## src/rtl/mdu_issue_ctrl.sv

```systemverilog
// mdu_issue_ctrl: E-stage issue controller for the multiply/divide unit.
//
// Decodes the E-stage MD operation, drives start/ctrl/operands to the MDU and
// tracks the MDU's fixed latency with a shadow FSM. Any MD instruction that
// would collide with an in-flight operation stalls E, and a flush from M
// suppresses issue.
//
// Ports:
//   clk, reset         clock; synchronous active-high reset
//   e_valid_i          E stage holds a valid instruction
//   e_md_op_i          MD opcode (0 none, 1 mult, 2 multu, 3 div, 4 divu,
//                      5 mfhi, 6 mflo, 7 mthi, 8 mtlo)
//   e_src_a_i/_b_i     forwarded rs/rt values
//   flush_req_i        M-stage exception/interrupt cancels the E instruction
//   mdu_busy_i         busy reported by the MDU
//   mdu_start_o        one-cycle start pulse to the MDU
//   mdu_ctrl_o         opcode to the MDU (0 unless issued)
//   mdu_src_a_o/_b_o   operands to the MDU (unregistered pass-through)
//   stall_e_o          freeze F/D/E, bubble into M
//   hilo_sel_o         E result mux: 1 = HI, 0 = LO
//   track_busy_o       shadow FSM busy
//   perf_bus_o         (MDU_PERF_EN only) {flush-suppressed starts, stall cycles,
//                      issued arith ops}, each 32-bit saturating
//
// Optional feature macro: MDU_PERF_EN.

module mdu_issue_ctrl #(
  parameter int unsigned MUL_LAT = 5,
  parameter int unsigned DIV_LAT = 50,
  parameter int unsigned CNT_W   = 6
) (
  input  logic        clk,
  input  logic        reset,
  input  logic        e_valid_i,
  input  logic [3:0]  e_md_op_i,
  input  logic [31:0] e_src_a_i,
  input  logic [31:0] e_src_b_i,
  input  logic        flush_req_i,
  input  logic        mdu_busy_i,
  output logic        mdu_start_o,
  output logic [3:0]  mdu_ctrl_o,
  output logic [31:0] mdu_src_a_o,
  output logic [31:0] mdu_src_b_o,
  output logic        stall_e_o,
  output logic        hilo_sel_o,
  output logic        track_busy_o
`ifdef MDU_PERF_EN
  ,
  output logic [95:0] perf_bus_o
`endif
);

  typedef enum logic [1:0] {StIdle, StWaitMul, StWaitDiv} state_e;

  state_e           state_q, state_d;
  logic [CNT_W-1:0] cnt_q, cnt_d;

  logic md, arith, is_mul, issue;

  // Decode and issue logic
  always_comb begin
    md     = e_valid_i && (e_md_op_i >= 4'd1) && (e_md_op_i <= 4'd8);
    arith  = e_valid_i && (e_md_op_i >= 4'd1) && (e_md_op_i <= 4'd4);
    is_mul = (e_md_op_i == 4'd1) || (e_md_op_i == 4'd2);

    track_busy_o = (state_q != StIdle);
    // Either busy source alone must stall: the MDU may be busy from an
    // operation this block never saw, and the shadow covers the MDU's
    // start-to-busy gap.
    stall_e_o    = md && (track_busy_o || mdu_busy_i);
    issue        = md && !stall_e_o && !flush_req_i;
    mdu_start_o  = issue && arith;
    mdu_ctrl_o   = issue ? e_md_op_i : 4'd0;
    mdu_src_a_o  = e_src_a_i;
    mdu_src_b_o  = e_src_b_i;
    hilo_sel_o   = (e_md_op_i == 4'd5);
  end

  // Shadow latency FSM: busy for exactly MUL_LAT/DIV_LAT cycles after start
  always_comb begin
    state_d = state_q;
    cnt_d   = cnt_q;
    unique case (state_q)
      StIdle: begin
        if (mdu_start_o) begin
          state_d = is_mul ? StWaitMul : StWaitDiv;
          cnt_d   = CNT_W'(1);
        end
      end
      StWaitMul: begin
        if (cnt_q == CNT_W'(MUL_LAT)) begin
          state_d = StIdle;
          cnt_d   = '0;
        end else begin
          cnt_d = cnt_q + CNT_W'(1);
        end
      end
      StWaitDiv: begin
        if (cnt_q == CNT_W'(DIV_LAT)) begin
          state_d = StIdle;
          cnt_d   = '0;
        end else begin
          cnt_d = cnt_q + CNT_W'(1);
        end
      end
      default: begin
        state_d = StIdle;
        cnt_d   = '0;
      end
    endcase
  end

  always_ff @(posedge clk) begin
    if (reset) begin
      state_q <= StIdle;
      cnt_q   <= '0;
    end else begin
      state_q <= state_d;
      cnt_q   <= cnt_d;
    end
  end

`ifdef MDU_PERF_EN
  logic [31:0] perf_issue_q, perf_stall_q, perf_supp_q;
  logic        supp;

  // A start that would have fired but for the flush
  assign supp = arith && !stall_e_o && flush_req_i;

  always_ff @(posedge clk) begin
    if (reset) begin
      perf_issue_q <= '0;
      perf_stall_q <= '0;
      perf_supp_q  <= '0;
    end else begin
      if (mdu_start_o && !(&perf_issue_q)) perf_issue_q <= perf_issue_q + 32'd1;
      if (stall_e_o && !(&perf_stall_q))   perf_stall_q <= perf_stall_q + 32'd1;
      if (supp && !(&perf_supp_q))         perf_supp_q  <= perf_supp_q + 32'd1;
    end
  end

  assign perf_bus_o = {perf_supp_q, perf_stall_q, perf_issue_q};
`endif

endmodule

```

## config.mk

```make
export PLATFORM = ihp-sg13g2
export DESIGN_NAME = mdu_issue_ctrl
export DESIGN_NICKNAME = d
export VERILOG_FILES = /design/src/rtl/mdu_issue_ctrl.sv
export SDC_FILE = /design/constraint.sdc
export NUM_CORES = 1
export LEC_CHECK = 0
export BUFFER_PORTS_ARGS = -buffer_cell sg13g2_buf_2
export CAP_MARGIN = 10
export CORE_UTILIZATION = 36
export DETAILED_ROUTE_END_ITERATION = 10
export GPL_ROUTABILITY_DRIVEN = 0
export PLACE_DENSITY = 0.89
export SYNTH_ARGS = -nofsm -noshare
export SYNTH_HDL_FRONTEND = slang
export SYNTH_SLANG_ARGS = --single-unit
```

## constraint.sdc

```tcl
create_clock -name clk -period 3.2 [get_ports clk]
set_clock_uncertainty 0.2 [all_clocks]
set_input_delay 0.48 -clock clk [delete_from_list [all_inputs] [get_ports clk]]
set_output_delay 0.48 -clock clk [all_outputs]
set_load 0.05 [all_outputs]
```

; Yosys cells after proc, flatten, opt, wreduce, memory -nomap -nowiden
; Cells that the tools add are included.
[totals]
reg_bits = 8
inputBits = 73
out_inout_bits = 72
wordCells = 40
[op_classes]
addsub = 1
magnitude_cmp = 3
eq_ne = 10
n_mux = 10
n_reduce_logical = 14
[op_table]
columns = cell, count
row1 = $mux W6, 3
row2 = $pmux W6 S3, 1
row3 = $mux W2, 4
row4 = $logic_and A1 B1 Y1, 7
row5 = $add A6 B1 Y6 const B, 1
row6 = $eq A6 B3 Y1 const B, 1
row7 = $eq A6 B6 Y1 const B, 1
row8 = $ne A2 B2 Y1 const B, 3
row9 = $pmux W2 S3, 1
row10 = $eq A4 B1 Y1 const B, 1
row11 = $eq A4 B2 Y1 const B, 1
row12 = $eq A4 B3 Y1 const B, 1
row13 = $ge A4 B1 Y1 const B, 1
row14 = $le A4 B3 Y1 const B, 1
row15 = $le A4 B4 Y1 const B, 1
row16 = $mux W4, 1
row17 = $reduce_and A3 Y1, 1
row18 = $eq A2 B1 Y1 const B, 1
row19 = $eq A2 B2 Y1 const B, 1
row20 = $logic_not A1 Y1, 2
row21 = $logic_not A2 Y1, 1
row22 = $logic_or A1 B1 Y1, 2
row23 = $reduce_bool A2 Y1, 1

; Logic depth before layout (Yosys ltp)
; Gate-level depths: netlist of the first run.
[logic_depth]
ltp_word = 10
depth_mapped = 5
mapped_depth_nobuf = 5

; Worst setup path before layout of the first run
; Ideal clock, no wire load.
[synth_timing]
kind = input -> output
start = input e_md_op_i[2]
end = output mdu_ctrl_o[0]
t_arrival_ns = 1.200
required_time_ns = 2.520
path_slack_ns = 1.320
cell_stages = 5
path_buffers = 0
cell_sequence = nor3_2 -> xnor2_1 -> nand2_2 -> nor4_2 -> and2_1
[synth_between]
elab_chain_cells = 8
elab_cells_between_ends = 9
cone_classes = order compare: 2 / mux: 1 / reduce/logical: 6
[synth_rtl]
columns = element, line_no
row1 = "start, declared", 35  ; input logic [3:0] e_md_op_i,
row2 = $ge A4 B1 Y1, 62  ; md = e_valid_i && (e_md_op_i >= 4'd1) && (e_md_op_i <= 4'd8);
row3 = $logic_and A1 B1 Y1, 62
row4 = $logic_and A1 B1 Y1 *, 62
row5 = $logic_and A1 B1 Y1, 70  ; stall_e_o = md && (track_busy_o || mdu_busy_i);
row6 = $logic_not A1 Y1, 71  ; issue = md && !stall_e_o && !flush_req_i;
row7 = $logic_and A1 B1 Y1 * (2 in a row), 71
row8 = $mux W4 *, 73  ; mdu_ctrl_o = issue ? e_md_op_i : 4'd0;
row9 = "end, declared", 41  ; output logic [3:0] mdu_ctrl_o,
; Every way passes the cells marked *; elsewhere a longest branch is shown, timed or not.

; Worst setup path after layout of the first run
[layout_timing]
start = input e_md_op_i[0]
end = output mdu_ctrl_o[2]
; The elaborated chain is that of the path after synthesis.

==> results.py, run 1 <==
metrics = {
    "worst_setup_path": {
        "r2r-end": "cnt_q[2]",
        "slowest_stage": "nor4_2",
        "crit_path_end_kind": "output port",
        "r2r_setup_slack_ns": 1.91,
        "r2r_cells": 5,
        "cp-start-kind": "input pin",
        "cp.depth": 7,
        "crit_family": "simple AND/OR/NAND/NOR gates",
        "path_buf_inv": 2,
        "cpMostUsedCell": "buf_2",
        "max_stage_delay_ns": 0.19,
        "crit_fanout": 6,
        "path_class": "in2out",
        "path_cells": "buf_2 -> nor3_2 -> xnor2_1 -> nand2_2 -> nor4_2 -> and2_1 -> buf_2",
        "cp.required_ns": 2.52,
        "timing.rr.start": "cnt_q[0]",
        "arrival_ns": 1.38,
    },
    "timing": {
        "fin_crit_sh_pct": 64.5,
        "holdWs_ns": 0.141,
        "timing.slew.headroom_pct": 91.4,
        "fanout_violations": 0,
        "clock.fmax_mhz": 485,
        "tightest_slew_ns": 0.216,
        "setup_violations": 0,
        "tns_ns": 0,
        "finalHoldViolations": 0,
        "slew_viol_final": 0,
        "rsz0062_at_grt": "false",
        "period_needed_ns": 2.06,
    },
    "drt": {
        "vias_per_cell": 6.04,
        "wl_per_cell_um": 21.9,
        "wl_um": 2470,
        "ant_nets": 0,
        "drt_pass1_iterations": 4,
        "num_vias": 682,
        "drt_iter0_markers": 56,
        "drc_errors": 0,
    },
    "min_path": {
        "hold_start": "cnt_q[5]",
        "hold_class": "reg2reg",
        "worstHoldPathCells": 2,
        "min_to": "cnt_q[5]",
    },
    "synth": {
        "yosysSeqAreaShare_pct": 24.5,
        "synth_top_area_share_pct": 29.5,
        "synth_top_cells_by_count": "buf_1 (65), and2_1 (10), nor2_1 (9)",
        "yosysUniqueCellTypes": 23,
        "synth.area.top_cells": "buf_1 (30%), dfrbpq_1 (25%), and2_1 (5.7%)",
        "synthCells": 151,
        "synthFlopType": "dfrbpq_1",
        "yosysWarnings": 1,
        "yosysTopAreaCell": "buf_1",
        "syn_area_per_cell_um2": 10.6,
        "synth.most_common_cell": "buf_1",
        "synth-seq-cells": 8,
        "netlist_area_um2": 1600,
    },
    "clock_network": {
        "htree_levels": 1,
        "clkSinkCount": 8,
        "root_buffer": "buf_2",
        "holdBufCountCts": 0,
        "path_clk_slew_ns": 0.05,
        "clock_latency_ns": 0.15,
        "cts_resized": 0,
        "cts_tree": "built",
        "cts_setup_buffers": 0,
        "cts_max_path_buffers": 2,
        "cts_made_buffers": 3,
    },
    "die": {
        "initial_core_util_pct": 37.6,
        "die_w_um": 102,
        "dieArea_um2": 10300,
        "die_h_um": 102,
        "taps": 0,
        "row_count": 17,
        "fp.coreArea_um2": 4260,
        "ios": 145,
    },
    "finish": {
        "area_growth_syn_to_layout_pct": -15.1,
        "post-route-util_pct": 31.9,
        "diodes": 0,
        "fin_nets": 188,
        "seqCellArea_um2": 392,
        "final_layout_size_suffix_gt1_share_pct": 21.2,
        "multi_input_area_um2": 689,
        "fill_cells": 311,
    },
    "placement": {
        "post-dp-hpwl_um": 1970,
        "portBuffers": 16,
    },
    "global_route": {
        "grt_util_all_layers_pct": 3.56,
        "antenna_found_initial": 0,
        "grt_first_pass_wirelength_um": 4210,
        "overflow": 0,
        "grt_pass1_vias": 713,
        "grt_max_degree": 8,
    },
    "power_and_ir_drop": {
        "swShare_pct": 19.3,
        "seqPwrFrac_pct": 67.5,
        "p_comb_share_pct": 13.0,
        "power_density_nw_per_um2": 151,
        "p_int_mw": 0.165,
        "p_sw_mw": 0.0395,
        "leakage_nw": 181,
        "ir_drop_v": 0.000649,
        "clock_power_share_pct": 19.5,
    },
    "status": {
        "status": "finished, final reports clean",
    },
    "job": {
        "drv_cap": 0,
    },
}
-- worst max path at each step --
stage,from,endpoint,slack [ns]
2_1_floorplan,e_md_op_i[2],mdu_ctrl_o[0],1.32
3_3_place_gp,e_md_op_i[2],mdu_ctrl_o[2],1.18
3_5_place_dp,e_md_op_i[0],mdu_ctrl_o[0],1.13
4_1_cts,e_md_op_i[2],mdu_ctrl_o[3],1.13
5_1_grt,e_md_op_i[0],mdu_ctrl_o[2],1.06
6_report,e_md_op_i[0],mdu_ctrl_o[2],1.14
-- worst reg2reg max path: stages (launching register included) --
cell,delay [ns]
dfrbpq_1,0.25
nor2b_1,0.13
nand4_1,0.22
a21o_1,0.18
a21oi_1,0.11
nor4_1,0.07
-- power by group through the flow --
stage / sequential, mW / combinational, mW / clock, mW
2_1_floorplan: 0.140 / 0.101 / 0
4_1_cts: 0.138 / 0.0265 / 0.0409
5_1_grt: 0.138 / 0.0293 / 0.0446
6_report: 0.138 / 0.0266 / 0.0400
3_5_place_dp: 0.140 / 0.0264 / 0
3_3_place_gp: 0.140 / 0.0257 / 0
-- cells in the final DEF, fill, tap and decap left out, types with 2 or more instances in the layout --
cell	n
a22oi_1	2
nand3_1	3
a21oi_1	7
nor4_1	2
and2_1	10
nor2b_1	4
nand2b_1	3
nand4_1	3
o21ai_1	8
xnor2_1	3
a21o_1	2
tiehi	8
dfrbpq_1	8
nor2_1	9
inv_1	7
nor4_2	2
nor3_1	2
nand2_1	6
buf_2	19
-- final cells by class --
class / count / share of cell area, %
Clock buffer: 3 / 2.01
Inverter: 7 / 2.81
Multi-Input combinational cell: 70 / 50.8
Sequential cell: 8 / 28.9
Tie cell: 8 / 4.28
Timing Repair Buffer: 17 / 11.2
-- cell families (layout without fill, tap and decap cells) --
| logic type | Yosys count | in the layout | synth area share [%] |
|---|---|---|---|
| flops | 8 | 8 | 24.5 |
| xor+xnor | 3 | 3 | 2.72 |
| simple gates | 48 | 48 | 28.9 |
| buf+inv | 72 | 27 | 31.9 |
| other cells | 1 | 8 | 0.454 |
| compound gates | 19 | 19 | 11.5 |
-- per-stage QoR --
step	total power, mW	worst slack [ns]	instances	instance area (um2)
finish	0.205	1.14	113	1360
floorplan	0.240	1.32	158	1650
CTS	0.206	1.13	113	1360
global placement	0.166	1.18	110	1330
global route	0.212	1.06	113	1360
detailed placement	0.167	1.13	110	1330
-- state kept, by name, summed over array words and instances, names as in the netlist --
name / count
cnt_q: 6
state_q: 2
-- routing by layer --
metal	track usage, %	vias to the layer above	share of wire (%)	routed length, um
Metal5	0	-	0	0
Metal3	5.51	21	42	1040
Metal2	8.97	310	54	1340
Metal1	-	351	-	-
Metal4	0.282	0	3.8	94
Power figures use the tool's default switching activity.
==> run 2: changes to the inputs <==
--- a/config.mk
+++ b/config.mk
@@ -7,10 +7,10 @@
 export LEC_CHECK = 0
 export BUFFER_PORTS_ARGS = -buffer_cell sg13g2_buf_2
 export CAP_MARGIN = 10
-export CORE_UTILIZATION = 36
+export CORE_UTILIZATION = 33
 export DETAILED_ROUTE_END_ITERATION = 10
 export GPL_ROUTABILITY_DRIVEN = 0
-export PLACE_DENSITY = 0.89
+export PLACE_DENSITY = 0.83
 export SYNTH_ARGS = -nofsm -noshare
 export SYNTH_HDL_FRONTEND = slang
 export SYNTH_SLANG_ARGS = --single-unit
==> constraint.sdc (replaced) <==
create_clock -name clk -period 2 [get_ports clk]
set_clock_uncertainty 0.2 [all_clocks]
set_input_delay 0.3 -clock clk [delete_from_list [all_inputs] [get_ports clk]]
set_output_delay 0.3 -clock clk [all_outputs]
set_load 0.05 [all_outputs]
==> results.py, run 2 (same netlist as run 1, synthesis figures left out) <==
metrics = {
    "finish": {
        "final_cell_area_um2": 1360,
        "diodes": 0,
        "regMostFlops": "cnt_q",
        "final_cell_mix": "buf_2 (19), and2_1 (10), nor2_1 (9)",
        "final_layout_size_suffix_gt1_share_pct": 21.2,
        "post-route-util_pct": 28.9,
        "final_common_cell": "buf_2",
        "area_growth_syn_to_layout_pct": -15.1,
        "fill_cells": 329,
        "top_regs": "cnt_q: 6 flops, state_q: 2 flops",
        "largest_reg_flops": 6,
        "fin_nets": 188,
        "stdcell_count": 113,
    },
    "global_route": {
        "grtUsagemetal4_pct": 0.406,
        "top_usage_layer": "Metal2",
        "grt_max_degree": 8,
        "grt_first_pass_wirelength_um": 4370,
        "grtUsagemetal2_pct": 8.98,
        "grt_util_all_layers_pct": 3.64,
        "metal3_usage_pct": 5.64,
        "antenna_found_initial": 0,
        "overflow": 0,
        "grt_pass1_vias": 736,
    },
    "placement": {
        "postPlaceCellArea_um2": 1330,
        "portBuffers": 16,
        "preCtsSetupSlack_ns": 0.292,
        "dp_cells": 110,
        "post-dp-hpwl_um": 2230,
    },
    "clock_network": {
        "cts_made_buffers": 3,
        "cts_tree": "built",
        "path_clk_slew_ns": 0.05,
        "cts_max_path_buffers": 2,
        "htree_levels": 1,
        "cts_resized": 0,
        "cts_setup_buffers": 0,
        "clock_latency_ns": 0.15,
        "root_buffer": "buf_2",
        "clkSinkCount": 8,
        "holdBufCountCts": 0,
    },
    "die": {
        "initial_core_util_pct": 34.0,
        "ios": 145,
        "row_count": 18,
        "dieArea_um2": 10900,
        "fp.coreArea_um2": 4700,
        "taps": 0,
        "die_w_um": 105,
        "die_h_um": 105,
    },
    "drt": {
        "ant_nets": 0,
        "metal4_length_um": 53,
        "drc_errors": 0,
        "route.layer.metal2.wl_um": 1390,
        "vias_per_cell": 6.25,
        "wl_per_cell_um": 23.6,
        "wl_metal3_um": 1220,
        "num_vias": 706,
        "drt_pass1_iterations": 4,
        "drt_iter0_markers": 65,
        "wl_um": 2660,
    },
    "power_and_ir_drop": {
        "leakage_nw": 210,
        "p_total_mw": 0.327,
        "power_density_nw_per_um2": 241,
        "ir_drop_v": 0.000913,
    },
    "worst_setup_path": {
        "max_stage_delay_ns": 0.19,
        "cp.required_ns": 1.50,
        "crit_fanout": 6,
        "cp-start-kind": "input pin",
        "r2r_setup_slack_ns": 0.82,
        "arrival_ns": 1.22,
        "crit_family": "simple AND/OR/NAND/NOR gates",
        "path_buf_inv": 2,
        "crit_path_end_kind": "output port",
        "slowest_stage": "nor4_2",
        "timing.rr.start": "cnt_q[0]",
        "path_class": "in2out",
        "cpMostUsedCell": "buf_2",
        "path_cells": "buf_2 -> nor3_2 -> xnor2_1 -> nand2_2 -> nor4_2 -> and2_1 -> buf_2",
        "crit_start": "e_md_op_i[2]",
    },
    "timing": {
        "rsz0062_at_grt": "false",
        "period_needed_ns": 1.72,
        "tightest_slew_ns": 0.195,
        "tns_ns": 0,
        "fanout_violations": 0,
        "setup_violations": 0,
        "finalHoldViolations": 0,
        "fin_ws_ns": 0.277,
        "holdWs_ns": 0.112,
        "fin_crit_sh_pct": 86.2,
        "slew_viol_final": 0,
        "timing.slew.headroom_pct": 92.2,
        "clock.fmax_mhz": 580,
    },
    "job": {
        "drv_cap": 0,
    },
    "status": {
        "status": "finished, final reports clean",
    },
    "min_path": {
        "hold_class": "in2reg",
        "hold_start": "reset",
    },
}
## run 2: cell counts in the layout (fill, tap and decap cells not counted)
No cell type changed its count.
## run 2: final cells by class
cell class | count | area, um2 | share of cell area, %
inverter | 7 | 38.1 | 2.81
sequential | 8 | 392 | 28.9
multi-input combinational | 70 | 689 | 50.8
timing repair buffer | 17 | 152 | 11.2
clock buffer | 3 | 27.2 | 2.01
tie | 8 | 58.1 | 4.28
## run 2: path summary, 6_finish.rpt
kind,end,cells after the start
hold reg to reg,cnt_q[5],2
hold / removal,cnt_q[2],2
setup reg to reg,cnt_q[5],5
setup / recovery,mdu_ctrl_o[0],7
## run 2: report_power, final
| group | internal, mW | switching, mW | total (mW) |
|---|---|---|---|
| logic | 0.0159 | 0.0267 | 0.0426 |
| registers | 0.219 | 0.00219 | 0.221 |
| clock network | 0.0296 | 0.0333 | 0.0631 |
| total | 0.264 | 0.0622 | 0.327 |
## run 2: layer usage
layer | up-vias | share of wire [%]
Metal3 | 26 | 46
Metal4 | 0 | 2.0
Metal2 | 331 | 52
Metal5 | - | 0
Metal1 | 349 | -
==> run 3: changes to the inputs <==
--- a/config.mk
+++ b/config.mk
@@ -7,10 +7,11 @@
 export LEC_CHECK = 0
 export BUFFER_PORTS_ARGS = -buffer_cell sg13g2_buf_2
 export CAP_MARGIN = 10
-export CORE_UTILIZATION = 33
+export CORE_UTILIZATION = 34
+export CTS_BUF_LIST = sg13g2_buf_8
 export DETAILED_ROUTE_END_ITERATION = 10
 export GPL_ROUTABILITY_DRIVEN = 0
-export PLACE_DENSITY = 0.83
+export PLACE_DENSITY = 0.85
 export SYNTH_ARGS = -nofsm -noshare
 export SYNTH_HDL_FRONTEND = slang
 export SYNTH_SLANG_ARGS = --single-unit
==> results.py, run 3 (same netlist as run 1, synthesis figures left out) <==
metrics = {
    "status": {
        "status": "finished, final reports clean",
    },
    "power_and_ir_drop": {
        "power_density_nw_per_um2": 298,
        "p_int_mw": 0.346,
        "p_sw_mw": 0.0708,
        "clock_power_share_pct": 36.6,
        "swShare_pct": 17.0,
        "ir_drop_v": 0.00166,
        "seqPwrFrac_pct": 53.4,
        "leakage_nw": 189,
        "p_comb_share_pct": 10.0,
    },
    "finish": {
        "top_regs": "cnt_q: 6 flops, state_q: 2 flops",
        "stdcell_count": 113,
        "largest_reg_flops": 6,
        "final_layout_size_suffix_gt1_share_pct": 21.2,
        "area_growth_syn_to_layout_pct": -12.4,
        "final_common_cell": "buf_2",
        "diodes": 0,
        "fin_nets": 188,
        "fill_cells": 309,
        "regMostFlops": "cnt_q",
        "final_cell_mix": "buf_2 (16), and2_1 (10), nor2_1 (9)",
    },
    "placement": {
        "portBuffers": 16,
        "dp_cells": 110,
        "post-dp-hpwl_um": 1920,
    },
    "worst_setup_path": {
        "cp.required_ns": 1.50,
        "r2r_cells": 5,
        "cp-start-kind": "input pin",
        "crit_path_end_kind": "output port",
        "timing.rr.start": "cnt_q[0]",
        "path_class": "in2out",
        "crit_start": "e_md_op_i[2]",
        "crit_fanout": 6,
        "arrival_ns": 1.20,
    },
    "drt": {
        "ant_nets": 0,
        "wl_um": 2350,
        "drt_pass1_iterations": 4,
        "drc_errors": 0,
        "num_vias": 656,
        "vias_per_cell": 5.81,
        "drt_iter0_markers": 46,
        "wl_per_cell_um": 20.8,
    },
    "die": {
        "fp.coreArea_um2": 4380,
        "dieArea_um2": 10700,
        "die_w_um": 104,
        "taps": 0,
        "initial_core_util_pct": 36.5,
        "row_count": 17,
        "ios": 145,
        "die_h_um": 104,
    },
    "clock_network": {
        "root_buffer": "buf_8",
        "cts_max_path_buffers": 2,
        "path_clk_slew_ns": 0.02,
        "clkSinkCount": 8,
        "cts_tree": "built",
        "cts_made_buffers": 3,
        "cts_setup_buffers": 0,
        "cts_resized": 0,
        "holdBufCountCts": 0,
        "clock_latency_ns": 0.12,
        "htree_levels": 1,
    },
    "timing": {
        "fanout_violations": 0,
        "clock.fmax_mhz": 587,
        "fin_crit_sh_pct": 85.2,
        "rsz0062_at_grt": "false",
        "period_needed_ns": 1.70,
        "tightest_slew_ns": 0.187,
        "tns_ns": 0,
        "timing.slew.headroom_pct": 92.5,
        "slew_viol_final": 0,
        "finalHoldViolations": 0,
        "setup_violations": 0,
    },
    "global_route": {
        "grt_util_all_layers_pct": 3.16,
        "overflow": 0,
        "grt_pass1_vias": 633,
        "grt_max_degree": 8,
        "grt_first_pass_wirelength_um": 3770,
        "antenna_found_initial": 0,
    },
    "min_path": {
        "hold_class": "reg2reg",
        "worstHoldPathCells": 2,
        "hold_start": "cnt_q[5]",
    },
    "job": {
        "drv_cap": 0,
    },
}
run 3: changes by cell type in the layout (fill, tap and decap cells not counted):
| cell | delta |
|---|---|
| buf_8 | +3 |
| buf_2 | -3 |
run 3: per-stage QoR:
stage	instance area, um2	setup WS (ns)	hold WS [ns]	utilization, %	power [mW]
floorplan	1650	0.480	0.103	-	0.385
global placement	1330	0.351	0.127	30.4	0.265
detailed placement	1330	0.286	0.134	30.4	0.266
CTS	1400	0.287	0.142	32.0	0.422
global route	1400	0.223	0.156	32.0	0.434
finish	1400	0.296	0.142	32.0	0.417
run 3: layout make-up:
cell class              count  area [um2]  area share [%]
inverters                   7        38.1            2.72
clock buffers               3        70.8            5.05
tie cells                   8        58.1            4.15
repair buffers             17         152            10.9
multi-input cells          70         689            49.2
flip-flops and latches      8         392            28.0
run 3: metal layers:
layer | routed length (um) | global-route usage [%]
Metal5 | 0 | 0
Metal4 | 30 | 0.273
Metal3 | 922 | 4.46
Metal2 | 1400 | 8.47
run 3: worst max-delay path, stage by stage:
cell	delay [ns]
buf_2	0.09
nor3_2	0.14
xnor2_1	0.12
nand2_2	0.08
nor4_2	0.19
and2_1	0.13
buf_2	0.15
run 3: path summary, 6_finish.rpt:
path | slack, ns | end
worst max-delay path | 0.30 | mdu_ctrl_o[3]
worst min-delay path | 0.14 | cnt_q[5]
worst max register to register | 0.82 | cnt_q[2]
worst min register to register | 0.14 | cnt_q[5]
run 3: power groups by stage:
stage	Combinational (mW)	Sequential (mW)	Clock (mW)
3_5_place_dp	0.0419	0.224	0
6_report	0.0419	0.223	0.153
3_3_place_gp	0.0412	0.224	0
2_1_floorplan	0.161	0.224	0
5_1_grt	0.0460	0.223	0.164
4_1_cts	0.0421	0.223	0.157
